This design was run with modified .lib files in place of the original ASAP7 PDK's. Gate delays, capacitances and power were changed (see the excerpt below), so these are not the results of the original ASAP7. The PDK's .lef, .gds and wire RC files are unchanged.

[src/rtl/seg_scan_decoder.sv]
// Receive-side decoder for an 8-digit multiplexed 7-segment scan bus: filters, decodes, reassembles a 32-bit word.
// Optional macro SEG_DP_CAPTURE_EN adds Dp_Out with per-digit decimal-point capture.
module seg_scan_decoder #(
  parameter int STABLE_CYCLES = 4,
  parameter int CNT_W         = 8
) (
  input  logic        Clk,
  input  logic        Reset,
  input  logic [7:0]  Sel,
  input  logic [7:0]  DisPlay,
  output logic [31:0] Data_Out,
  output logic        Data_Valid,
  output logic        Seg_Err,
`ifdef SEG_DP_CAPTURE_EN
  output logic [7:0]  Dp_Out,
`endif
  output logic [7:0]  Digit_Seen
);

  localparam logic [CNT_W-1:0] STAB = CNT_W'(STABLE_CYCLES);

  function automatic logic one_zero(input logic [7:0] v);
    logic [3:0] n;
    n = '0;
    for (int i = 0; i < 8; i++) n = n + {3'b000, ~v[i]};
    return (n == 4'd1);
  endfunction

  // Returns {match, nibble}; dp (bit 7) is not part of the pattern.
  function automatic logic [4:0] seg_decode(input logic [6:0] p);
    logic [4:0] r;
    case (p)
      7'h40:   r = 5'h10;
      7'h79:   r = 5'h11;
      7'h24:   r = 5'h12;
      7'h30:   r = 5'h13;
      7'h19:   r = 5'h14;
      7'h12:   r = 5'h15;
      7'h02:   r = 5'h16;
      7'h78:   r = 5'h17;
      7'h00:   r = 5'h18;
      7'h10:   r = 5'h19;
      7'h08:   r = 5'h1A;
      7'h03:   r = 5'h1B;
      7'h46:   r = 5'h1C;
      7'h21:   r = 5'h1D;
      7'h06:   r = 5'h1E;
      7'h0E:   r = 5'h1F;
      default: r = 5'h00;
    endcase
    return r;
  endfunction

  logic [7:0]       sel_q, seg_q, seg_in;
  logic [CNT_W-1:0] cnt_q, cnt_d;
  logic             acc_q, acc_d;
  logic [31:0]      shadow_q, shadow_d, dout_q, dout_d;
  logic [7:0]       seen_q, seen_d;
  logic             done_q, done_d;
  logic             valid_q, err_q, err_d;
  logic             same, sel_ok, cap;
  logic [4:0]       dec;
`ifdef SEG_DP_CAPTURE_EN
  logic [7:0]       dp_shadow_q, dp_shadow_d, dp_out_q, dp_out_d;

  assign seg_in = DisPlay;
`else
  // dp is forced inactive so it never disturbs the stability filter
  assign seg_in = {DisPlay[7] | 1'b1, DisPlay[6:0]};
`endif

  always_comb begin
    same = ({Sel, seg_in} == {sel_q, seg_q});
    if (!same)              cnt_d = CNT_W'(1);
    else if (cnt_q == STAB) cnt_d = cnt_q;
    else                    cnt_d = cnt_q + 1'b1;
    acc_d = same && (cnt_q == STAB - 1'b1);

    sel_ok = acc_q && one_zero(sel_q);
    dec    = seg_decode(seg_q[6:0]);
    cap    = sel_ok && dec[4];
    err_d  = sel_ok && !dec[4];

    shadow_d = shadow_q;
    for (int i = 0; i < 8; i++)
      if (cap && !sel_q[i]) shadow_d[4*i +: 4] = dec[3:0];

    // A capture coinciding with the frame clear starts the next frame
    seen_d = done_q ? 8'h00 : seen_q;
    if (cap) seen_d = seen_d | ~sel_q;
    done_d = cap && (&seen_d);
    dout_d = done_q ? shadow_q : dout_q;
`ifdef SEG_DP_CAPTURE_EN
    dp_shadow_d = dp_shadow_q;
    for (int i = 0; i < 8; i++)
      if (cap && !sel_q[i]) dp_shadow_d[i] = ~seg_q[7];
    dp_out_d = done_q ? dp_shadow_q : dp_out_q;
`endif
  end

  always_ff @(posedge Clk) begin
    if (Reset) begin
      sel_q    <= 8'hFF;
      seg_q    <= 8'hFF;
      cnt_q    <= '0;
      acc_q    <= 1'b0;
      shadow_q <= '0;
      seen_q   <= '0;
      done_q   <= 1'b0;
      dout_q   <= '0;
      valid_q  <= 1'b0;
      err_q    <= 1'b0;
`ifdef SEG_DP_CAPTURE_EN
      dp_shadow_q <= '0;
      dp_out_q    <= '0;
`endif
    end else begin
      sel_q    <= Sel;
      seg_q    <= seg_in;
      cnt_q    <= cnt_d;
      acc_q    <= acc_d;
      shadow_q <= shadow_d;
      seen_q   <= seen_d;
      done_q   <= done_d;
      dout_q   <= dout_d;
      valid_q  <= done_q;
      err_q    <= err_d;
`ifdef SEG_DP_CAPTURE_EN
      dp_shadow_q <= dp_shadow_d;
      dp_out_q    <= dp_out_d;
`endif
    end
  end

  assign Data_Out   = dout_q;
  assign Data_Valid = valid_q;
  assign Seg_Err    = err_q;
  assign Digit_Seen = seen_q;
`ifdef SEG_DP_CAPTURE_EN
  assign Dp_Out     = dp_out_q;
`endif

endmodule
[config.mk]
export PLATFORM = asap7
export DESIGN_NAME = seg_scan_decoder
export DESIGN_NICKNAME = d
export VERILOG_FILES = /design/src/rtl/seg_scan_decoder.sv
export SDC_FILE = /design/constraint.sdc
export NUM_CORES = 1
export LEC_CHECK = 0
export ABC_AREA = 0
export BC_NLDM_LIB_FILES = /design/modified/asap7sc7p5t_AO_RVT_FF_nldm_211120.lib /design/modified/asap7sc7p5t_INVBUF_RVT_FF_nldm_220122.lib /design/modified/asap7sc7p5t_OA_RVT_FF_nldm_211120.lib /design/modified/asap7sc7p5t_SIMPLE_RVT_FF_nldm_211120.lib /design/modified/asap7sc7p5t_SEQ_RVT_FF_nldm_220123.lib
export BUFFER_PORTS_ARGS = -buffer_cell BUFx2_ASAP7_75t_R
export CORE_MARGIN = 1.2
export CORE_UTILIZATION = 50
export CORNER = BC
export CTS_CLUSTER_SIZE = 10
export DETAILED_ROUTE_END_ITERATION = 10
export PLACE_DENSITY_LB_ADDON = 0.05
export SLEW_MARGIN = 20
export SYNTH_ARGS = -nofsm -noshare
export SYNTH_HDL_FRONTEND = slang
export SYNTH_SLANG_ARGS = --single-unit
[constraint.sdc]
# times in ps, capacitances in fF
create_clock -name Clk -period 360 [get_ports Clk]
set_input_delay 18 -clock Clk [delete_from_list [all_inputs] [get_ports Clk]]
set_output_delay 18 -clock Clk [all_outputs]
set_load 1 [all_outputs]
[asap7_excerpts/config.mk]
# Excerpt of asap7/config.mk
# A value set with ?= is a default, which the design's own settings replace.
export DONT_USE_CELLS          = *x1p*_ASAP7* *xp*_ASAP7*
export DONT_USE_CELLS          += SDF* ICG*
export MIN_ROUTING_LAYER       ?= M2
export MIN_CLK_ROUTING_LAYER   ?= M4
export MAX_ROUTING_LAYER       ?= M7
[asap7_excerpts/tech.lef]
# Excerpt of asap7/lef/asap7_tech_1x_201209.lef
LAYER M1
  TYPE ROUTING ;
  DIRECTION VERTICAL ;
  PITCH 0.036 ;
  WIDTH 0.018 ;
END M1
LAYER M2
  TYPE ROUTING ;
  DIRECTION HORIZONTAL ;
  WIDTH 0.018 ;
  PITCH 0.045 0.036 ;
END M2
LAYER M3
  TYPE ROUTING ;
  DIRECTION VERTICAL ;
  PITCH 0.036 ;
  WIDTH 0.018 ;
END M3
LAYER M4
  TYPE ROUTING ;
  DIRECTION HORIZONTAL ;
  PITCH 0.048 ;
  WIDTH 0.024 ;
END M4
LAYER M5
  TYPE ROUTING ;
  DIRECTION VERTICAL ;
  PITCH 0.048 ;
  WIDTH 0.024 ;
END M5
LAYER M6
  TYPE ROUTING ;
  DIRECTION HORIZONTAL ;
  PITCH 0.064 ;
  WIDTH 0.032 ;
END M6
LAYER M7
  TYPE ROUTING ;
  DIRECTION VERTICAL ;
  PITCH 0.064 ;
  WIDTH 0.032 ;
  TYPE ROUTING ;
  DIRECTION VERTICAL ;
END M7
# Excerpt of asap7/lef/asap7sc7p5t_28_R_1x_220121a.lef
SITE asap7sc7p5t
  CLASS CORE ;
  SIZE 0.054 BY 0.270 ;
END asap7sc7p5t
[asap7_excerpts/setRC.tcl]
# Excerpt of asap7/setRC.tcl
# kohm/um and fF/um, for estimates until the routed wires are extracted.
set_layer_rc -layer M2 -resistance 4.62311E-02 -capacitance 1.84542E-01
set_layer_rc -layer M3 -resistance 3.63251E-02 -capacitance 1.53955E-01
set_layer_rc -layer M4 -resistance 2.03083E-02 -capacitance 1.89434E-01
set_layer_rc -layer M5 -resistance 1.93005E-02 -capacitance 1.71593E-01
set_layer_rc -layer M6 -resistance 1.18619E-02 -capacitance 1.76146E-01
set_layer_rc -layer M7 -resistance 1.25311E-02 -capacitance 1.47030E-01
set_wire_rc -signal -resistance 3.23151E-02 -capacitance 1.73323E-01
set_wire_rc -clock -resistance 5.13971E-02 -capacitance 1.44549E-01
[asap7_excerpts/modified/cells.lib]
/* modified .lib (not the original values) */
/* An excerpt, not the whole library; the values are the modified ones that the flow read. It holds,
   for a selection of cell families, the type with the most total area after synthesis of the first
   run. Some cells of the worst setup path after synthesis of the first run are included. Delay
   tables are given for some arcs of that path, cut to the rows and columns near its slews and
   loads. The other tables are samples, cut to their first index points. Units and nominal
   conditions, the same in each file, are given once. Everything else is left out. */
/* /design/modified/asap7sc7p5t_AO_RVT_FF_nldm_211120.lib (modified) */
library (asap7sc7p5t_AO_RVT_FF_nldm_211120) {
  delay_model : table_lookup;
  capacitive_load_unit (1,ff);
  leakage_power_unit : "1pW";
  time_unit : "1ps";
  voltage_unit : "1V";
  input_threshold_pct_fall : 50;
  input_threshold_pct_rise : 50;
  nom_voltage : 0.77;
  output_threshold_pct_fall : 50;
  output_threshold_pct_rise : 50;
  slew_lower_threshold_pct_fall : 10;
  slew_lower_threshold_pct_rise : 10;
  slew_upper_threshold_pct_fall : 90;
  slew_upper_threshold_pct_rise : 90;
  lu_table_template (delay_template_7x7_x1) {
    variable_1 : input_net_transition;
    variable_2 : total_output_net_capacitance;
  }
  cell (AO21x1_ASAP7_75t_R) {
    area : 0.08748;
    leakage_power () {
      value : 117.282;
    }
    pin (Y) {
      direction : output;
      function : "(A1 * A2) + (B)";
    }
    pin (A1) {
      direction : input;
      capacitance : 0.682009;
      rise_capacitance : 0.682009;
      fall_capacitance : 0.672757;
    }
    pin (A2) {
      direction : input;
      capacitance : 0.69759;
      rise_capacitance : 0.69759;
      fall_capacitance : 0.697401;
    }
    pin (B) {
      direction : input;
      capacitance : 0.697909;
      rise_capacitance : 0.6895;
      fall_capacitance : 0.697909;
    }
  }
  cell (AO21x2_ASAP7_75t_R) {
    area : 0.10206;
    pin (Y) {
      direction : output;
      function : "(A1 * A2) + (B)";
      timing () {
        related_pin : "A1";
        timing_sense : positive_unate;
        timing_type : combinational;
        cell_rise (delay_template_7x7_x1) {
          index_1 ("5, 10, 20");
          index_2 ("1.44, 2.88, 5.76");
          values ( \
            "15.7298, 18.3875, 22.9663", \
            "16.7027, 19.3598, 23.9326", \
            "18.5341, 21.1861, 25.7605" \
          );
        }
      }
    }
    pin (A1) {
      direction : input;
      capacitance : 0.681599;
      rise_capacitance : 0.681599;
      fall_capacitance : 0.674198;
    }
    pin (A2) {
      direction : input;
      capacitance : 0.699114;
      rise_capacitance : 0.69903;
      fall_capacitance : 0.699114;
    }
    pin (B) {
      direction : input;
      capacitance : 0.699392;
      rise_capacitance : 0.691478;
      fall_capacitance : 0.699392;
    }
  }
}
/* /design/modified/asap7sc7p5t_INVBUF_RVT_FF_nldm_220122.lib (modified) */
library (asap7sc7p5t_INVBUF_RVT_FF_nldm_211120) {
  lu_table_template (delay_template_7x7_x1) {
    variable_1 : input_net_transition;
    variable_2 : total_output_net_capacitance;
  }
  cell (BUFx2_ASAP7_75t_R) {
    area : 0.0729;
    leakage_power () {
      value : 79.1505;
    }
    pin (Y) {
      direction : output;
      function : "A";
      timing () {
        related_pin : "A";
        timing_sense : positive_unate;
        timing_type : combinational;
        cell_fall (delay_template_7x7_x1) {
          index_1 ("20, 40");
          index_2 ("5.76, 11.52");
          values ( \
            "25.6184, 32.93", \
            "30.9323, 38.3399" \
          );
        }
      }
    }
    pin (A) {
      direction : input;
      capacitance : 0.484715;
      rise_capacitance : 0.484715;
      fall_capacitance : 0.484433;
    }
  }
  cell (INVx1_ASAP7_75t_R) {
    area : 0.04374;
    leakage_power () {
      value : 38.4871;
    }
    pin (Y) {
      direction : output;
      function : "!A";
      timing () {
        related_pin : "A";
        timing_sense : negative_unate;
        timing_type : combinational;
        cell_rise (delay_template_7x7_x1) {
          index_1 ("5, 10");
          index_2 ("0.72, 1.44, 2.88");
          values ( \
            "3.55216, 4.90282, 7.54763", \
            "4.56302, 6.05296, 8.68586" \
          );
        }
      }
    }
    pin (A) {
      direction : input;
      capacitance : 0.813622;
      rise_capacitance : 0.813577;
      fall_capacitance : 0.813622;
    }
  }
}
/* /design/modified/asap7sc7p5t_OA_RVT_FF_nldm_211120.lib (modified) */
library (asap7sc7p5t_OA_RVT_FF_nldm_211120) {
  lu_table_template (delay_template_7x7_x1) {
    variable_1 : input_net_transition;
    variable_2 : total_output_net_capacitance;
  }
  power_lut_template (power_template_7x7_x1) {
    variable_1 : input_transition_time;
    variable_2 : total_output_net_capacitance;
  }
  cell (OA211x2_ASAP7_75t_R) {
    area : 0.11664;
    leakage_power () {
      value : 192.273;
    }
    pin (Y) {
      direction : output;
      function : "(A1 * B * C) + (A2 * B * C)";
      internal_power () {
        related_pin : "C";
        when : "(!A1 * A2 * B)";
        rise_power (power_template_7x7_x1) {
          index_1 ("5, 10, 20");
          index_2 ("1.44, 2.88, 5.76");
          values ( \
            "0.152379, 0.156362, 0.162493", \
            "0.150966, 0.154814, 0.160998", \
            "0.149212, 0.152463, 0.154359" \
          );
        }
      }
    }
    pin (A1) {
      direction : input;
      capacitance : 0.633164;
      rise_capacitance : 0.627868;
      fall_capacitance : 0.633164;
    }
    pin (A2) {
      direction : input;
      capacitance : 0.66739;
      rise_capacitance : 0.666978;
      fall_capacitance : 0.66739;
    }
    pin (B) {
      direction : input;
      capacitance : 0.51131;
      rise_capacitance : 0.51131;
      fall_capacitance : 0.50344;
    }
    pin (C) {
      direction : input;
      capacitance : 0.523295;
      rise_capacitance : 0.523295;
      fall_capacitance : 0.513796;
    }
  }
  cell (OA21x2_ASAP7_75t_R) {
    area : 0.10206;
    pin (Y) {
      direction : output;
      function : "(A1 * B) + (A2 * B)";
      timing () {
        related_pin : "A2";
        timing_sense : positive_unate;
        timing_type : combinational;
        cell_fall (delay_template_7x7_x1) {
          index_1 ("20, 40");
          index_2 ("1.44, 2.88");
          values ( \
            "17.456, 19.4616", \
            "21.3022, 23.3913" \
          );
        }
      }
    }
    pin (A1) {
      direction : input;
      capacitance : 0.723478;
      rise_capacitance : 0.71384;
      fall_capacitance : 0.723478;
    }
    pin (A2) {
      direction : input;
      capacitance : 0.758733;
      rise_capacitance : 0.758733;
      fall_capacitance : 0.758653;
    }
    pin (B) {
      direction : input;
      capacitance : 0.744496;
      rise_capacitance : 0.744496;
      fall_capacitance : 0.736225;
    }
  }
}
/* /design/modified/asap7sc7p5t_SIMPLE_RVT_FF_nldm_211120.lib (modified) */
library (asap7sc7p5t_SIMPLE_RVT_FF_nldm_250407) {
  lu_table_template (delay_template_7x7) {
    variable_1 : input_net_transition;
    variable_2 : total_output_net_capacitance;
  }
  power_lut_template (power_template_7x7) {
    variable_1 : input_transition_time;
    variable_2 : total_output_net_capacitance;
  }
  cell (AND3x1_ASAP7_75t_R) {
    area : 0.08748;
    cell_leakage_power : 71.5754;
    leakage_power () {
      value : 71.5754;
    }
    pin (Y) {
      direction : output;
      function : "(A * B * C)";
      timing () {
        related_pin : "A";
        timing_sense : positive_unate;
        timing_type : combinational;
        cell_fall (delay_template_7x7) {
          index_1 ("20, 40, 80");
          index_2 ("0.72, 1.44, 2.88");
          values ( \
            "10.1365, 11.5464, 14.0775", \
            "12.4518, 13.9174, 16.5039", \
            "15.5239, 17.0981, 19.7537" \
          );
        }
      }
    }
    pin (A) {
      direction : input;
      capacitance : 0.614123;
      rise_capacitance : 0.613277;
      fall_capacitance : 0.614123;
    }
    pin (B) {
      direction : input;
      capacitance : 0.5757;
      rise_capacitance : 0.5757;
      fall_capacitance : 0.565199;
    }
    pin (C) {
      direction : input;
      capacitance : 0.606692;
      rise_capacitance : 0.606692;
      fall_capacitance : 0.595469;
    }
  }
  cell (MAJx2_ASAP7_75t_R) {
    area : 0.13122;
    cell_leakage_power : 187.984;
    leakage_power () {
      value : 187.984;
    }
    pin (Y) {
      direction : output;
      function : "(A * B) + (A * C) + (B * C)";
      timing () {
        related_pin : "A";
        timing_sense : positive_unate;
        timing_type : combinational;
        cell_rise (delay_template_7x7) {
          index_1 ("5, 10");
          index_2 ("1.44, 2.88");
          values ( \
            "17.918, 20.6902", \
            "19.4753, 22.2432" \
          );
        }
      }
    }
    pin (A) {
      direction : input;
      capacitance : 0.825111;
      rise_capacitance : 0.825111;
      fall_capacitance : 0.824729;
    }
    pin (B) {
      direction : input;
      capacitance : 1.56337;
      rise_capacitance : 1.54956;
      fall_capacitance : 1.56337;
    }
    pin (C) {
      direction : input;
      capacitance : 1.34632;
      rise_capacitance : 1.34314;
      fall_capacitance : 1.34632;
    }
  }
  cell (NAND2x1_ASAP7_75t_R) {
    area : 0.08748;
    cell_leakage_power : 82.5158;
    leakage_power () {
      value : 82.5158;
    }
    pin (Y) {
      direction : output;
      function : "(!A) + (!B)";
      internal_power () {
        related_pin : "B";
        rise_power (power_template_7x7) {
          index_1 ("5, 10");
          index_2 ("0.72, 1.44");
          values ( \
            "0.155395, 0.169897", \
            "0.14173, 0.154312" \
          );
        }
      }
    }
    pin (A) {
      direction : input;
      capacitance : 1.1653;
      rise_capacitance : 1.1653;
      fall_capacitance : 1.12893;
    }
    pin (B) {
      direction : input;
      capacitance : 1.16699;
      rise_capacitance : 1.16526;
      fall_capacitance : 1.16699;
    }
  }
  cell (NAND2x2_ASAP7_75t_R) {
    area : 0.1458;
    pin (Y) {
      direction : output;
      function : "(!A) + (!B)";
      timing () {
        related_pin : "B";
        timing_sense : negative_unate;
        timing_type : combinational;
        cell_rise (delay_template_7x7) {
          index_1 ("10, 20, 40");
          index_2 ("2.88, 5.76, 11.52, 23.04");
          values ( \
            "6.82849, 9.55502, 14.8497, 25.2838", \
            "8.81606, 11.8442, 17.1564, 27.618", \
            "11.63, 15.6048, 21.8311, 32.3434" \
          );
        }
      }
    }
    pin (A) {
      direction : input;
      capacitance : 2.26702;
      rise_capacitance : 2.26702;
      fall_capacitance : 2.19909;
    }
    pin (B) {
      direction : input;
      capacitance : 2.3995;
      rise_capacitance : 2.39539;
      fall_capacitance : 2.3995;
    }
  }
  cell (NOR2x1_ASAP7_75t_R) {
    area : 0.08748;
    cell_leakage_power : 52.7538;
    leakage_power () {
      value : 52.7538;
    }
    pin (Y) {
      direction : output;
      function : "(!A * !B)";
      timing () {
        related_pin : "A";
        timing_sense : negative_unate;
        timing_type : combinational;
        cell_rise (delay_template_7x7) {
          index_1 ("5, 10, 20");
          index_2 ("0.72, 1.44");
          values ( \
            "5.56019, 7.10824", \
            "6.55892, 8.15638", \
            "7.8456, 9.75021" \
          );
        }
      }
    }
    pin (A) {
      direction : input;
      capacitance : 1.06765;
      rise_capacitance : 1.0317;
      fall_capacitance : 1.06765;
    }
    pin (B) {
      direction : input;
      capacitance : 1.08211;
      rise_capacitance : 1.08211;
      fall_capacitance : 1.08019;
    }
  }
  cell (OR2x2_ASAP7_75t_R) {
    area : 0.08748;
    cell_leakage_power : 100.391;
    leakage_power () {
      value : 100.391;
    }
    pin (Y) {
      direction : output;
      function : "(A) + (B)";
    }
    pin (A) {
      direction : input;
      capacitance : 0.488001;
      rise_capacitance : 0.477284;
      fall_capacitance : 0.488001;
    }
    pin (B) {
      direction : input;
      capacitance : 0.486236;
      rise_capacitance : 0.486236;
      fall_capacitance : 0.48575;
    }
  }
  cell (OR5x1_ASAP7_75t_R) {
    area : 0.11664;
    pin (Y) {
      direction : output;
      function : "(A) + (B) + (C) + (D) + (E)";
      timing () {
        related_pin : "D";
        timing_sense : positive_unate;
        timing_type : combinational;
        cell_fall (delay_template_7x7) {
          index_1 ("10, 20, 40");
          index_2 ("2.88, 5.76");
          values ( \
            "49.1284, 59.5028", \
            "51.1418, 61.5181", \
            "54.6155, 65.0014" \
          );
        }
      }
    }
    pin (A) {
      direction : input;
      capacitance : 0.482239;
      rise_capacitance : 0.482239;
      fall_capacitance : 0.480621;
    }
    pin (B) {
      direction : input;
      capacitance : 0.444106;
      rise_capacitance : 0.434421;
      fall_capacitance : 0.444106;
    }
    pin (C) {
      direction : input;
      capacitance : 0.442403;
      rise_capacitance : 0.432248;
      fall_capacitance : 0.442403;
    }
    pin (D) {
      direction : input;
      capacitance : 0.442748;
      rise_capacitance : 0.431804;
      fall_capacitance : 0.442748;
    }
    pin (E) {
      direction : input;
      capacitance : 0.477402;
      rise_capacitance : 0.465761;
      fall_capacitance : 0.477402;
    }
  }
  cell (XNOR2x2_ASAP7_75t_R) {
    area : 0.16038;
    cell_leakage_power : 274.77;
    leakage_power () {
      value : 274.77;
    }
    pin (Y) {
      direction : output;
      function : "(A * B) + (!A * !B)";
      timing () {
        related_pin : "A";
        timing_sense : non_unate;
        timing_type : combinational;
        cell_rise (delay_template_7x7) {
          index_1 ("5, 10, 20");
          index_2 ("1.44, 2.88, 5.76");
          values ( \
            "14.7221, 16.3319, 19.2222", \
            "15.5424, 17.1561, 20.0434", \
            "16.9782, 18.5898, 21.4846" \
          );
        }
      }
    }
    pin (A) {
      direction : input;
      capacitance : 1.03895;
      rise_capacitance : 1.0328;
      fall_capacitance : 1.03895;
    }
    pin (B) {
      direction : input;
      capacitance : 0.973766;
      rise_capacitance : 0.973766;
      fall_capacitance : 0.881488;
    }
  }
}
/* /design/modified/asap7sc7p5t_SEQ_RVT_FF_nldm_220123.lib (modified) */
library (asap7sc7p5t_SEQ_RVT_FF_nldm_220123) {
  lu_table_template (delay_template_7x7) {
    variable_1 : input_net_transition;
    variable_2 : total_output_net_capacitance;
  }
  power_lut_template (passive_power_template_7x1) {
    variable_1 : input_transition_time;
  }
  cell (DFFHQNx1_ASAP7_75t_R) {
    area : 0.2916;
    leakage_power () {
      value : 278.791;
    }
    pin (QN) {
      direction : output;
      function : "IQN";
      timing () {
        related_pin : "CLK";
        timing_sense : non_unate;
        timing_type : rising_edge;
        cell_fall (delay_template_7x7) {
          index_1 ("5, 10");
          index_2 ("1.44, 2.88, 5.76");
          values ( \
            "41.8731, 48.6316, 58.9978", \
            "43.661, 50.4211, 60.7862" \
          );
        }
      }
    }
    pin (CLK) {
      direction : input;
      capacitance : 0.52201;
      rise_capacitance : 0.517449;
      fall_capacitance : 0.52201;
      internal_power () {
        when : "(!D * !QN)";
        fall_power (passive_power_template_7x1) {
          index_1 ("5, 10, 20");
          values ( \
            "0.605849, 0.600958, 0.596606" \
          );
        }
      }
    }
    pin (D) {
      direction : input;
      capacitance : 0.62135;
      rise_capacitance : 0.62135;
      fall_capacitance : 0.619256;
    }
    ff (IQN,IQNN) {
      clocked_on : "CLK";
      next_state : "!D";
    }
  }
}
# results with the modified .lib
=== Word-level counts from Yosys, hierarchy flattened ===
Index checks and enable logic that the tools add are counted.

* Register bits: 100
* Bits of input ports: 18
* Output and inout port bits: 42
* Logic and storage cells: 88

* $add $sub $neg: 8
* Equality and inequality tests: 20
* Muxes and demuxes: 5
* Bitwise gates (word level): 11
* Reduce and logical (&&, ||, !) cells: 25

{| class="wikitable"
|+ Operators by type and width
! operator !! count
|-
| one-hot mux 5 bit (16 select lines) || 1
|-
| == test 7 bit (second input constant) || 4
|-
| == test 7 x 5 -> 1 bit (second input constant) || 3
|-
| == test 7 x 6 -> 1 bit (second input constant) || 3
|-
| adder 4 x 1 -> 4 bit || 4
|-
| == test 16 bit || 1
|-
| 2-to-1 mux 8 bit || 2
|-
| == test 7 x 2 -> 1 bit (second input constant) || 2
|-
| == test 7 x 4 -> 1 bit (second input constant) || 2
|-
| logical AND 1 bit || 13
|-
| logical NOT 1 bit || 9
|-
| NOT 1 bit || 9
|-
| adder 8 x 1 -> 8 bit (second input constant) || 1
|-
| == test 8 x 2 -> 1 bit (second input constant) || 1
|-
| == test 8 x 3 -> 1 bit (second input constant) || 1
|-
| NOT 8 bit || 1
|-
| bitwise OR 8 bit || 1
|-
| AND reduction 8 bit || 1
|-
| == test 7 x 3 -> 1 bit (second input constant) || 1
|-
| logical NOT 7 bit || 1
|-
| adder 3 x 1 -> 4 bit || 1
|-
| == test 4 x 1 -> 1 bit (second input constant) || 1
|-
| adder 2 x 1 -> 3 bit || 1
|-
| adder 1 x 1 -> 2 bit || 1
|-
| other kinds (3) || 4
|}

=== Depth between registers and ports, before layout ===
Gate-level depths: netlist of the first run.

* Depth in word-level cells: 14
* Gate-level depth with buffers: 10
* Gate-level depth less buffers: 7

=== Worst setup path after synthesis of the first run ===
No wires, ideal clock.

* Kind: reg2reg
* Start: register seg_q[0]
* End: register shadow_q[31]
* Setup time: 17.6 ps
* Arrival time: 243.2 ps
* Required time: 342.4 ps
* Slack: 99.2 ps
* Stages on the path, launching flop included: 10
* Path buffers: 3
* Period minus slack after synthesis: 260.8 ps
* Cell sequence: DFFHQNx1 BUFx2 AND3x1 AO32x1 OR5x1 OA21x2 BUFx12f BUFx6f NAND2x2 AO21x2

* Cells in the longest elaborated chain, start to end: 4
* Elaborated cells between the ends (all ways): 19
* Classes of those cells: eq/ne: 15; mux: 1; reduce/logical: 3

{| class="wikitable"
|+ RTL lines
! what !! line !! RTL
|-
| start: declaration || 54 || <nowiki>logic [7:0] sel_q, seg_q, seg_in;</nowiki>
|-
| start signal: assignment || 119 || <nowiki>seg_q <= seg_in;</nowiki>
|-
| == test 7 x 4 -> 1 bit (tied with other cells) || 32 || <nowiki>case (p)</nowiki>
|-
| one-hot mux 5 bit (16 select lines) (*) || 32 ||
|-
| logical AND 1 bit || 81 || <nowiki>cap = sel_ok && dec[4];</nowiki>
|-
| logical AND 1 bit || 86 || <nowiki>if (cap && !sel_q[i]) shadow_d[4*i +: 4] = dec[3:0];</nowiki>
|-
| end signal: assignment || 122 || <nowiki>shadow_q <= shadow_d;</nowiki>
|-
| end: declaration || 57 || <nowiki>logic [31:0] shadow_q, shadow_d, dout_q, dout_d;</nowiki>
|}

Every way passes the cells marked *; elsewhere a longest branch is shown, timed or not.
A chain may end at the register's enable or synchronous reset.

=== Final worst setup path of the first run ===
* Start: register seg_q[1]
* End: register shadow_q[23]

Same word-level chain as after synthesis.

=== The excerpt's cells in the synthesized netlist of the first run ===
{| class="wikitable"
|+ Instances and area
! cell !! count !! area of all instances (um^2)
|-
| DFFHQNx1 || 99 || 28.868
|-
| NAND2x1 || 55 || 4.811
|-
| OA211x2 || 34 || 3.966
|-
| OR2x2 || 42 || 3.674
|-
| INVx1 || 63 || 2.756
|-
| XNOR2x2 || 17 || 2.726
|-
| AO21x1 || 29 || 2.537
|-
| AND3x1 || 20 || 1.750
|-
| BUFx2 || 22 || 1.604
|-
| NOR2x1 || 13 || 1.137
|-
| AO21x2 || 7 || 0.714
|-
| OR5x1 || 6 || 0.700
|-
| OA21x2 || 5 || 0.510
|-
| NAND2x2 || 1 || 0.146
|-
| MAJx2 || 1 || 0.131
|-
| types not in the excerpt (22) || 109 || 12.641
|-
| all cells || 523 || 68.672
|}

=== Cell delays on the worst setup path before layout of the first run ===
No wires, ideal clock.

* Kind: reg2reg
* Launch clock arrival: 0.0 ps

{| class="wikitable"
|+ Arcs
! cell !! arc !! transitions !! input transition (ps) !! load (fF) !! arc delay (ps)
|-
| DFFHQNx1 || CLK to QN || rise to fall || 0.0 || 2.98 || 47.2
|-
| BUFx2 || A to Y || fall to fall || 29.5 || 6.33 || 28.9
|-
| AND3x1 || A to Y || fall to fall || 20.3 || 2.31 || 13.1
|-
| AO32x1 || B1 to Y || fall to fall || 9.7 || 1.51 || 25.5
|-
| OR5x1 || D to Y || fall to fall || 13.1 || 2.99 || 50.2
|-
| OA21x2 || A2 to Y || fall to fall || 28.2 || 2.18 || 20.1
|-
| BUFx12f || A to Y || fall to fall || 8.6 || 10.35 || 15.7
|-
| BUFx6f || A to Y || fall to fall || 9.3 || 7.53 || 16.5
|-
| NAND2x2 || B to Y || fall to rise || 10.4 || 5.81 || 9.7
|-
| AO21x2 || A1 to Y || rise to rise || 16.1 || 0.62 || 16.3
|}

* Arrival time: 243.2 ps
* Required time: 342.4 ps
* Slack: 99.2 ps

# results with the modified .lib
==> run metrics, run 1 <==
Cells after Synth=523; wire per inst=1.75 um; CTS max path bufs=2; Critical Path RT=403 ps; Syn. warnings=1; fin nets=609; commonest cells after routing, fill and taps aside=99 x DFFHQNx1, 88 x BUFx2, 63 x INVx1; die area=199 um2; commonest non-fill, non-tap cell in the layout=DFFHQNx1; synthesis-stage register bit count=99; Max IR drop VDD=2.57 mV; overall power=592 uW; vias per cell=6.70; # fillers=691; sequential fraction of the synthesis area=42.0%; TritonCTS buffer count=9; pins over their slew limit=0; CP max FO=36; final worst clock skew=2.97 ps; area growth from synthesis to layout=11.1%; core area=132 um2; share of layout cells above drive strength 1=38.8%; Pre-antenna DRT Iters=4; GP Congestion=0.542; DR DRC count=0; status=complete, no violations; async set or reset register ratio after synthesis=0%; Site Rows=42; pin count of the biggest net entering global routing=43; post-CTS setup repair buffer count=0; crit path launch type=flop; syn avg cell area=0.131 um2; Root Driver=BUFx4; final setup vio count=0; Tightest Pin Transition=147 ps; vias=4559; critical path class=flop to flop; Worst-Skew Late Latency=52 ps; setup TNS=0 ps; CTS clock-pin slew for the worst setup and hold paths=22 ps; clk sinks=99; Pleak=74.6 nW; Die Span X=14.1 um; H-tree Lvls=3; number of global-route vias before repair=4229; Tot GR Track Use=7.48%; chip height=14.1 um; Arr. time, crit path=346 ps; multi-input logic area=33.2 um2; IO Count=60; post-synth cell types=37; WL M4=80 um; M3 WL=574 um; synthesized area=68.7 um2; endpoint class of the critical path=flop; ANT nets after route=0; initial drt markers=111; FF+latch area=28.9 um2; WL M2=490 um; ys flop type=DFFHQNx1; PD cells=7760 mW/mm2; global route overflow=0; DRT Wirelength=1.19 mm; Detail Placement HPWL=821 um; PortBufs=58; RSZ-0062 raised after global routing=false; Max Cap Viol=0; period utilisation layout=84.1%; fmax=3300 MHz; final hold viol count=0; # diodes=0; Initial Util=51.9%; first-pass GRT wire length=1.91 mm; HP Class=primary input to flop; syn_nets=541; CTS tree=done; min Tclk post-route=303 ps; Relative slew margins=54.1%
critical path: stages, from the launching register on:
cell and delay [ps]:
DFFHQNx1 78, INVx1 14, AND4x1 13, AO32x1 28
OR5x1 52, OA21x2 50, NAND2x1 31, AO21x2 20
report_power, final:
| group | leakage [nW] | switching [mW] | internal (mW) |
|---|---|---|---|
| sequential | 29.5 | 0.00808 | 0.343 |
| clock | 1.25 | 0.139 | 0.0585 |
| combinational | 43.8 | 0.0249 | 0.0184 |
| total | 74.6 | 0.172 | 0.420 |
through the flow:
| step | hold WS [ps] | utilization (%) | instance area (um2) | std cells | worst slack (ps) |
|---|---|---|---|---|---|
| finish | 0.292 | 57.7 | 76.3 | 680 | 57.1 |
| global route | 1.97 | 57.7 | 76.3 | 680 | 50.0 |
| CTS | 0.711 | 57.7 | 76.3 | 680 | 61.6 |
| detailed placement | 39.5 | 54.7 | 72.4 | 634 | 58.1 |
| global placement | 39.3 | 54.7 | 72.4 | 634 | 58.7 |
| floorplan | 25.0 | - | 68.7 | 523 | 99.2 |
cells in the mapped netlist, types with 10 or more instances:
library cell,number,area share (%)
AO21x1,29,3.7
DFFHQNx1,99,42
XNOR2x2,17,4.0
BUFx2,22,2.3
AOI21x1,16,2.7
OA211x2,34,5.8
INVx1,63,4.0
NOR2x1,13,1.7
OR2x2,42,5.4
AND4x1,10,1.5
OAI21x1,25,4.2
NAND2x1,55,7.0
AND3x1,20,2.5
final cells by class:
type                       count  share of cell area (%)
sequential                    99                    37.9
inverter                      63                    3.61
multi-input combinational    321                    43.6
timing repair buffer          97                    9.52
tap                           84                    3.21
clock buffer                  13                    1.97
clock inverter                 3                   0.268
per-layer routing:
metal / up-vias / share of wire [%] / GRT usage (%)
M1: 1875 / - / -
M2: 2460 / 41 / 16.4
M3: 181 / 48 / 14.9
M4: 43 / 6.7 / 2.28
M5: 0 / 3.9 / 3.05
M6: 0 / 0 / 0
M7: - / 0 / 0
state kept, by name, summed over array words and instances, names as in the netlist, 7 cells and up:
signal / count
Data_Out: 32
seg_q: 7
shadow_q: 32
cnt_q: 8
sel_q: 8
Digit_Seen: 8
final timing paths:
kind	from	endpoint	slack, ps	cells after the start
worst min-delay path	Reset	Data_Valid	0.3	2
worst min register to register	cnt_q[6]	cnt_q[6]	47	2
worst max-delay path	seg_q[1]	shadow_q[23]	57	7
worst max register to register	seg_q[1]	shadow_q[23]	57	7
kinds of logic (layout without fill, tap and decap cells):
family	after synthesis	after routing	synth area share [%]
buffers and inverters	103	176	9.58
and+or+nand+nor	175	175	23.4
DFF	99	99	42.0
xor gates and xnor gates	20	20	4.67
AOI/OAI and AO/OA	125	125	20.1
adders and majority gates	1	1	0.191
what timing repair did:
item,in CTS,in global routing
endpoints found under the hold margin,15,0
hold buffers,30,0
gates resized for setup,0,0
Note: power is estimated with default switching activity, not from simulation.
==> run 2, diff against run 1 <==
clock period = 300 ps   (was 360 ps; I/O delays follow)
# results with the modified .lib
==> run metrics, run 2 (synthesized netlist as in run 1, its figures left out) <==
Tot GR Track Use=7.54%; post-CTS setup repair buffer count=0; endpoint class of the critical path=flop; most frequent CP cell=NAND2x1; switching power=207 uW; CTS max path bufs=2; Pleak=76.2 nW; fmax=3560 MHz; vias per cell=6.62; CTS tree=done; internal power=527 uW; # diodes=0; critical path class=flop to flop; GP Congestion=0.539; ANT nets after route=0; chip height=14.1 um; power share of the clock group=35.3%; pins over their slew limit=0; DR DRC count=0; worst-path cell chain=NAND2x1, INVx1, AO32x1, OR5x1, OA21x2, BUFx6f, NAND2x1, AO21x2; commonest non-fill, non-tap cell in the layout=DFFHQNx1; clk sinks=99; Relative slew margins=54.8%; HP Class=primary input to flop; worst slack, placed=19.8 ps; Tightest Pin Transition=144 ps; Crit-path slowest cell=DFFHQNx1; IO Count=60; Max Cap Viol=0; PD cells=9420 mW/mm2; final worst clock skew=3.10 ps; area growth from synthesis to layout=13.5%; crit path launch type=flop; final setup vio count=0; TritonCTS buffer count=9; core area=132 um2; # fillers=733; fin nets=622; crit-path leading delay family=simple AND/OR/NAND/NOR gates; initial drt markers=92; Post-Place Cells=647; Die Span X=14.1 um; Switching Share=28.2%; Max IR drop VDD=3.56 mV; Largest stage delay, worst path=69 ps; Pre-antenna DRT Iters=2; H-tree Lvls=3; wire per inst=1.69 um; die area=199 um2; Initial Util=51.9%; Comb power frac=7.9%; global route overflow=0; pin count of the biggest net entering global routing=56; status=complete, no violations; Root Driver=BUFx4; number of global-route vias before repair=4331; CP Buf/Inv Count=2; min Tclk post-route=281 ps; commonest cells after routing, fill and taps aside=99 x DFFHQNx1, 88 x BUFx2, 63 x INVx1; period utilisation layout=93.6%; Detail Placement HPWL=839 um; share of layout cells above drive strength 1=40.1%; fin cells=693; Worst-Skew Late Latency=51 ps; DRT Wirelength=1.17 mm; vias=4586; final hold viol count=0; Site Rows=42; final worst slack=19.3 ps; Critical Path RT=343 ps; CTS clock-pin slew for the worst setup and hold paths=23 ps; RSZ-0062 raised after global routing=false; first-pass GRT wire length=1.96 mm; Fin Hold WS=4.65 ps; register share of total power=56.9%; setup TNS=0 ps; CP max FO=11; overall power=734 uW; Arr. time, crit path=324 ps; PortBufs=58
run 2: cell types whose count changed in the layout (fill, tap and decap cells not counted):
cell     delta
BUFx16f     +2
BUFx3      +10
BUFx4       +2
INVx3       -2
INVx4       +1
run 2: power by group through the flow:
stage | registers, mW | clock network, mW | logic [mW]
after floorplan | 0.431 | 0 | 0.0473
after global placement | 0.434 | 0 | 0.0519
after detailed placement | 0.434 | 0 | 0.0522
after CTS | 0.417 | 0.263 | 0.0576
after global routing | 0.418 | 0.275 | 0.0608
final | 0.417 | 0.259 | 0.0577
run 2: repair_timing:
item / 4_1_cts / 5_1_grt
hold buffers: 30 / 0
hold endpoints to repair: 15 / 0
resized for setup: 0 / 0
setup endpoints to repair: 0 / 0
run 2: routing by layer:
metal	GRT usage, %	wire length (um)	vias to the layer above
M7	0	0	-
M1	-	-	1901
M4	2.46	85	43
M6	0	0	0
M3	14.9	557	192
M5	2.67	39	0
M2	16.8	490	2450
run 2: path summary, 6_finish.rpt:
check             start           end  slack, ps  cells after the start
max reg2reg    seg_q[3]  shadow_q[23]         19                      8
max            seg_q[3]  shadow_q[23]         19                      8
min          DisPlay[0]      seg_q[0]          5                      4
min reg2reg    cnt_q[6]      cnt_q[6]         47                      2
run 2: tightest hold or removal path: cells and delay by family:
| family | cells | cell delay, ps |
|---|---|---|
| buffers and inverters | 3 | 38 |
| and+or+nand+nor | 1 | 19 |
run 2: through the flow:
stage	util, %	instance area [um2]
global placement	55.7	73.7
global route	58.9	77.9
CTS	58.9	77.9
finish	58.9	77.9
floorplan	-	68.7
detailed placement	55.7	73.7
run 2: cell type report:
cell class	instances	area [um2]	area share, %
inverter	63	2.76	3.54
sequential	99	28.9	37.0
tap	84	2.45	3.14
timing repair buffer	110	8.57	11.0
clock inverter	2	0.146	0.187
clock buffer	14	1.91	2.45
multi-input combinational	321	33.2	42.6
==> run 3, diff against run 2 <==
ABC_AREA = 1   (was 0)
SETUP_SLACK_MARGIN = 20.0   (was unset)
# results with the modified .lib
==> run metrics, run 3 <==
area growth from synthesis to layout=13.3%; commonest cells after routing, fill and taps aside=99 x DFFHQNx1, 96 x INVx1, 92 x BUFx2; Largest stage delay, worst path=76 ps; PortBufs=58; largest cells by area after synthesis=DFFHQNx1 42%, OA21x2 11%, NAND2x1 6.8%; Root Driver=BUFx4; final worst clock skew=2.91 ps; Pre-antenna DRT Iters=4; crit-path leading delay family=simple AND/OR/NAND/NOR gates; synthesis-stage register bit count=99; FF-to-FF setup slack=66 ps; Site Rows=42; Finished Core Util=58.6%; global route overflow=0; cell taking the most area after synthesis=DFFHQNx1; pins over their slew limit=0; Critical Path RT=343 ps; Syn. warnings=1; fmax=4280 MHz; CTS clock-pin slew for the worst setup and hold paths=22 ps; initial drt markers=62; period utilisation layout=77.9%; Cells after Synth=524; RR Startpoint=seg_q[6]; hold path endpoint=acc_q; Comb power frac=8.4%; IO Count=60; final setup vio count=0; power share of the clock group=33.5%; first-pass GRT wire length=1.88 mm; async set or reset register ratio after synthesis=0%; Pleak=75.5 nW; HP Class=primary input to flop; pin count of the biggest net entering global routing=39; synthesized area=68.0 um2; Die Span X=14.1 um; setup TNS=0 ps; ANT nets after route=0; syn_nets=542; CTS max path bufs=2; vias per cell=6.08; Initial Util=51.7%; # diodes=0; PD cells=9370 mW/mm2; min Tclk post-route=234 ps; GP Congestion=0.539; worst-path cell chain=AND3x1, NAND3x1, NAND3x1, NOR2x2, NAND3x2, NAND2x2, NOR2x2, OA21x2, OA21x2; clk sinks=99; Switching Share=28.9%; overall power=723 uW; vias=4206; count leader, synth=DFFHQNx1; commonest non-fill, non-tap cell in the layout=DFFHQNx1; RSZ-0062 raised after global routing=false; Worst-Skew Late Latency=51 ps; Max IR drop VDD=3.83 mV; TritonCTS buffer count=9; syn avg cell area=0.130 um2; Detail Placement HPWL=829 um; register share of total power=58.1%; Crit-path slowest cell=DFFHQNx1; core area=132 um2; start point of the worst hold path=Reset; CP max FO=9; Post-synth top cells=99 x DFFHQNx1, 96 x INVx1, 75 x OA21x2, 53 x NAND2x1, 24 x BUFx2; # fillers=696; sequential fraction of the synthesis area=42.4%; fin nets=621; number of global-route vias before repair=4064; CP Buf/Inv Count=0; ys flop type=DFFHQNx1; internal power=514 uW; final hold viol count=0; post-synth cell types=32; Arr. time, crit path=277 ps; H-tree Lvls=3; DR DRC count=0; r2r endpoint=shadow_q[20]; share of layout cells above drive strength 1=44.1%; Post-CTS Resized=0; Relative slew margins=69.3%; Tot GR Track Use=7.37%; status=complete, no violations; Tightest Pin Transition=98.3 ps; Max Cap Viol=0; Yosys top cell area share=42.4%; FF-to-FF path depth=9; endpoint class of the critical path=flop; crit path launch type=flop; die area=198 um2; switching power=209 uW; DRT Wirelength=1.12 mm; critical path class=flop to flop; wire per inst=1.61 um; Hold Path Depth=3; chip height=14.1 um; CTS tree=done
[run 3: cell count changes in the layout (fill, tap and decap cells not counted), moves of 11 or more]
cell / previous run / this run
OA21x2: 5 / 75
INVx1: 63 / 96
AO21x1: 29 / 1
OR2x2: 42 / 15
OA211x2: 34 / 13
OAI21x1: 25 / 5
AND2x2: 5 / 23
BUFx3: 18 / 4
XNOR2x2: 17 / 4
AOI211x1: 0 / 11
[run 3: power by group through the flow]
| stage | Clock [mW] | Combinational [mW] | Sequential [mW] |
|---|---|---|---|
| final | 0.242 | 0.0609 | 0.420 |
| after global routing | 0.261 | 0.0645 | 0.420 |
| after CTS | 0.247 | 0.0610 | 0.420 |
| after detailed placement | 0 | 0.0548 | 0.437 |
| after global placement | 0 | 0.0545 | 0.437 |
| after floorplan | 0 | 0.0529 | 0.432 |
[run 3: final cells by class]
| type | instances | area (um2) | area share (%) |
|---|---|---|---|
| Multi-Input combinational cell | 299 | 32.5 | 42.2 |
| Sequential cell | 99 | 28.9 | 37.4 |
| Timing Repair Buffer | 97 | 7.20 | 9.34 |
| Inverter | 97 | 4.26 | 5.52 |
| Clock inverter | 3 | 0.219 | 0.284 |
| Clock buffer | 13 | 1.59 | 2.06 |
| Tap cell | 84 | 2.45 | 3.18 |
[run 3: cell families after synthesis]
family | after synthesis | synth area share, %
flops | 99 | 42.4
buf+inv | 126 | 9.77
compound gates | 115 | 19.2
simple gates | 164 | 23.8
xor+xnor | 20 | 4.78
[run 3: per-stage QoR]
step / hold WS (ps) / cells / cell area [um2] / setup slack (ps)
2_1_floorplan: 12.9 / 524 / 68.0 / 89.0
3_3_place_gp: 28.3 / 642 / 72.8 / 66.7
3_5_place_dp: 28.4 / 642 / 72.8 / 65.1
4_1_cts: 1.94 / 692 / 77.1 / 67.4
5_1_grt: 1.45 / 692 / 77.1 / 58.9
6_report: 2.76 / 692 / 77.1 / 66.3
[run 3: routing by layer]
metal | GRT usage (%) | routed length (um) | share of wire (%) | up-vias
M1 | - | - | - | 1805
M2 | 16.5 | 481 | 43 | 2240
M3 | 14.5 | 528 | 47 | 119
M4 | 2.16 | 62 | 5.6 | 42
M5 | 2.88 | 42 | 3.8 | 0
M6 | 0 | 0 | 0 | 0
M7 | 0 | 0 | 0 | -
[run 3: how the worst max path moves through the flow]
stage | from | endpoint | depth (start not counted)
global route | seg_q[6] | done_q | 12
detailed placement | seg_q[6] | done_q | 12
finish | seg_q[6] | shadow_q[20] | 9
global placement | seg_q[6] | done_q | 12
CTS | seg_q[6] | done_q | 12
floorplan | seg_q[6] | shadow_q[20] | 11
[run 3: tightest hold or removal path: cells and delay by family]
kind	cells	cell delay [ps]
simple gates	1	15
buf+inv	2	38
[run 3: timing repair]
action,in CTS,in global routing
hold buffers,34,0
endpoints found under the hold margin,17,0
setup buffers,0,0
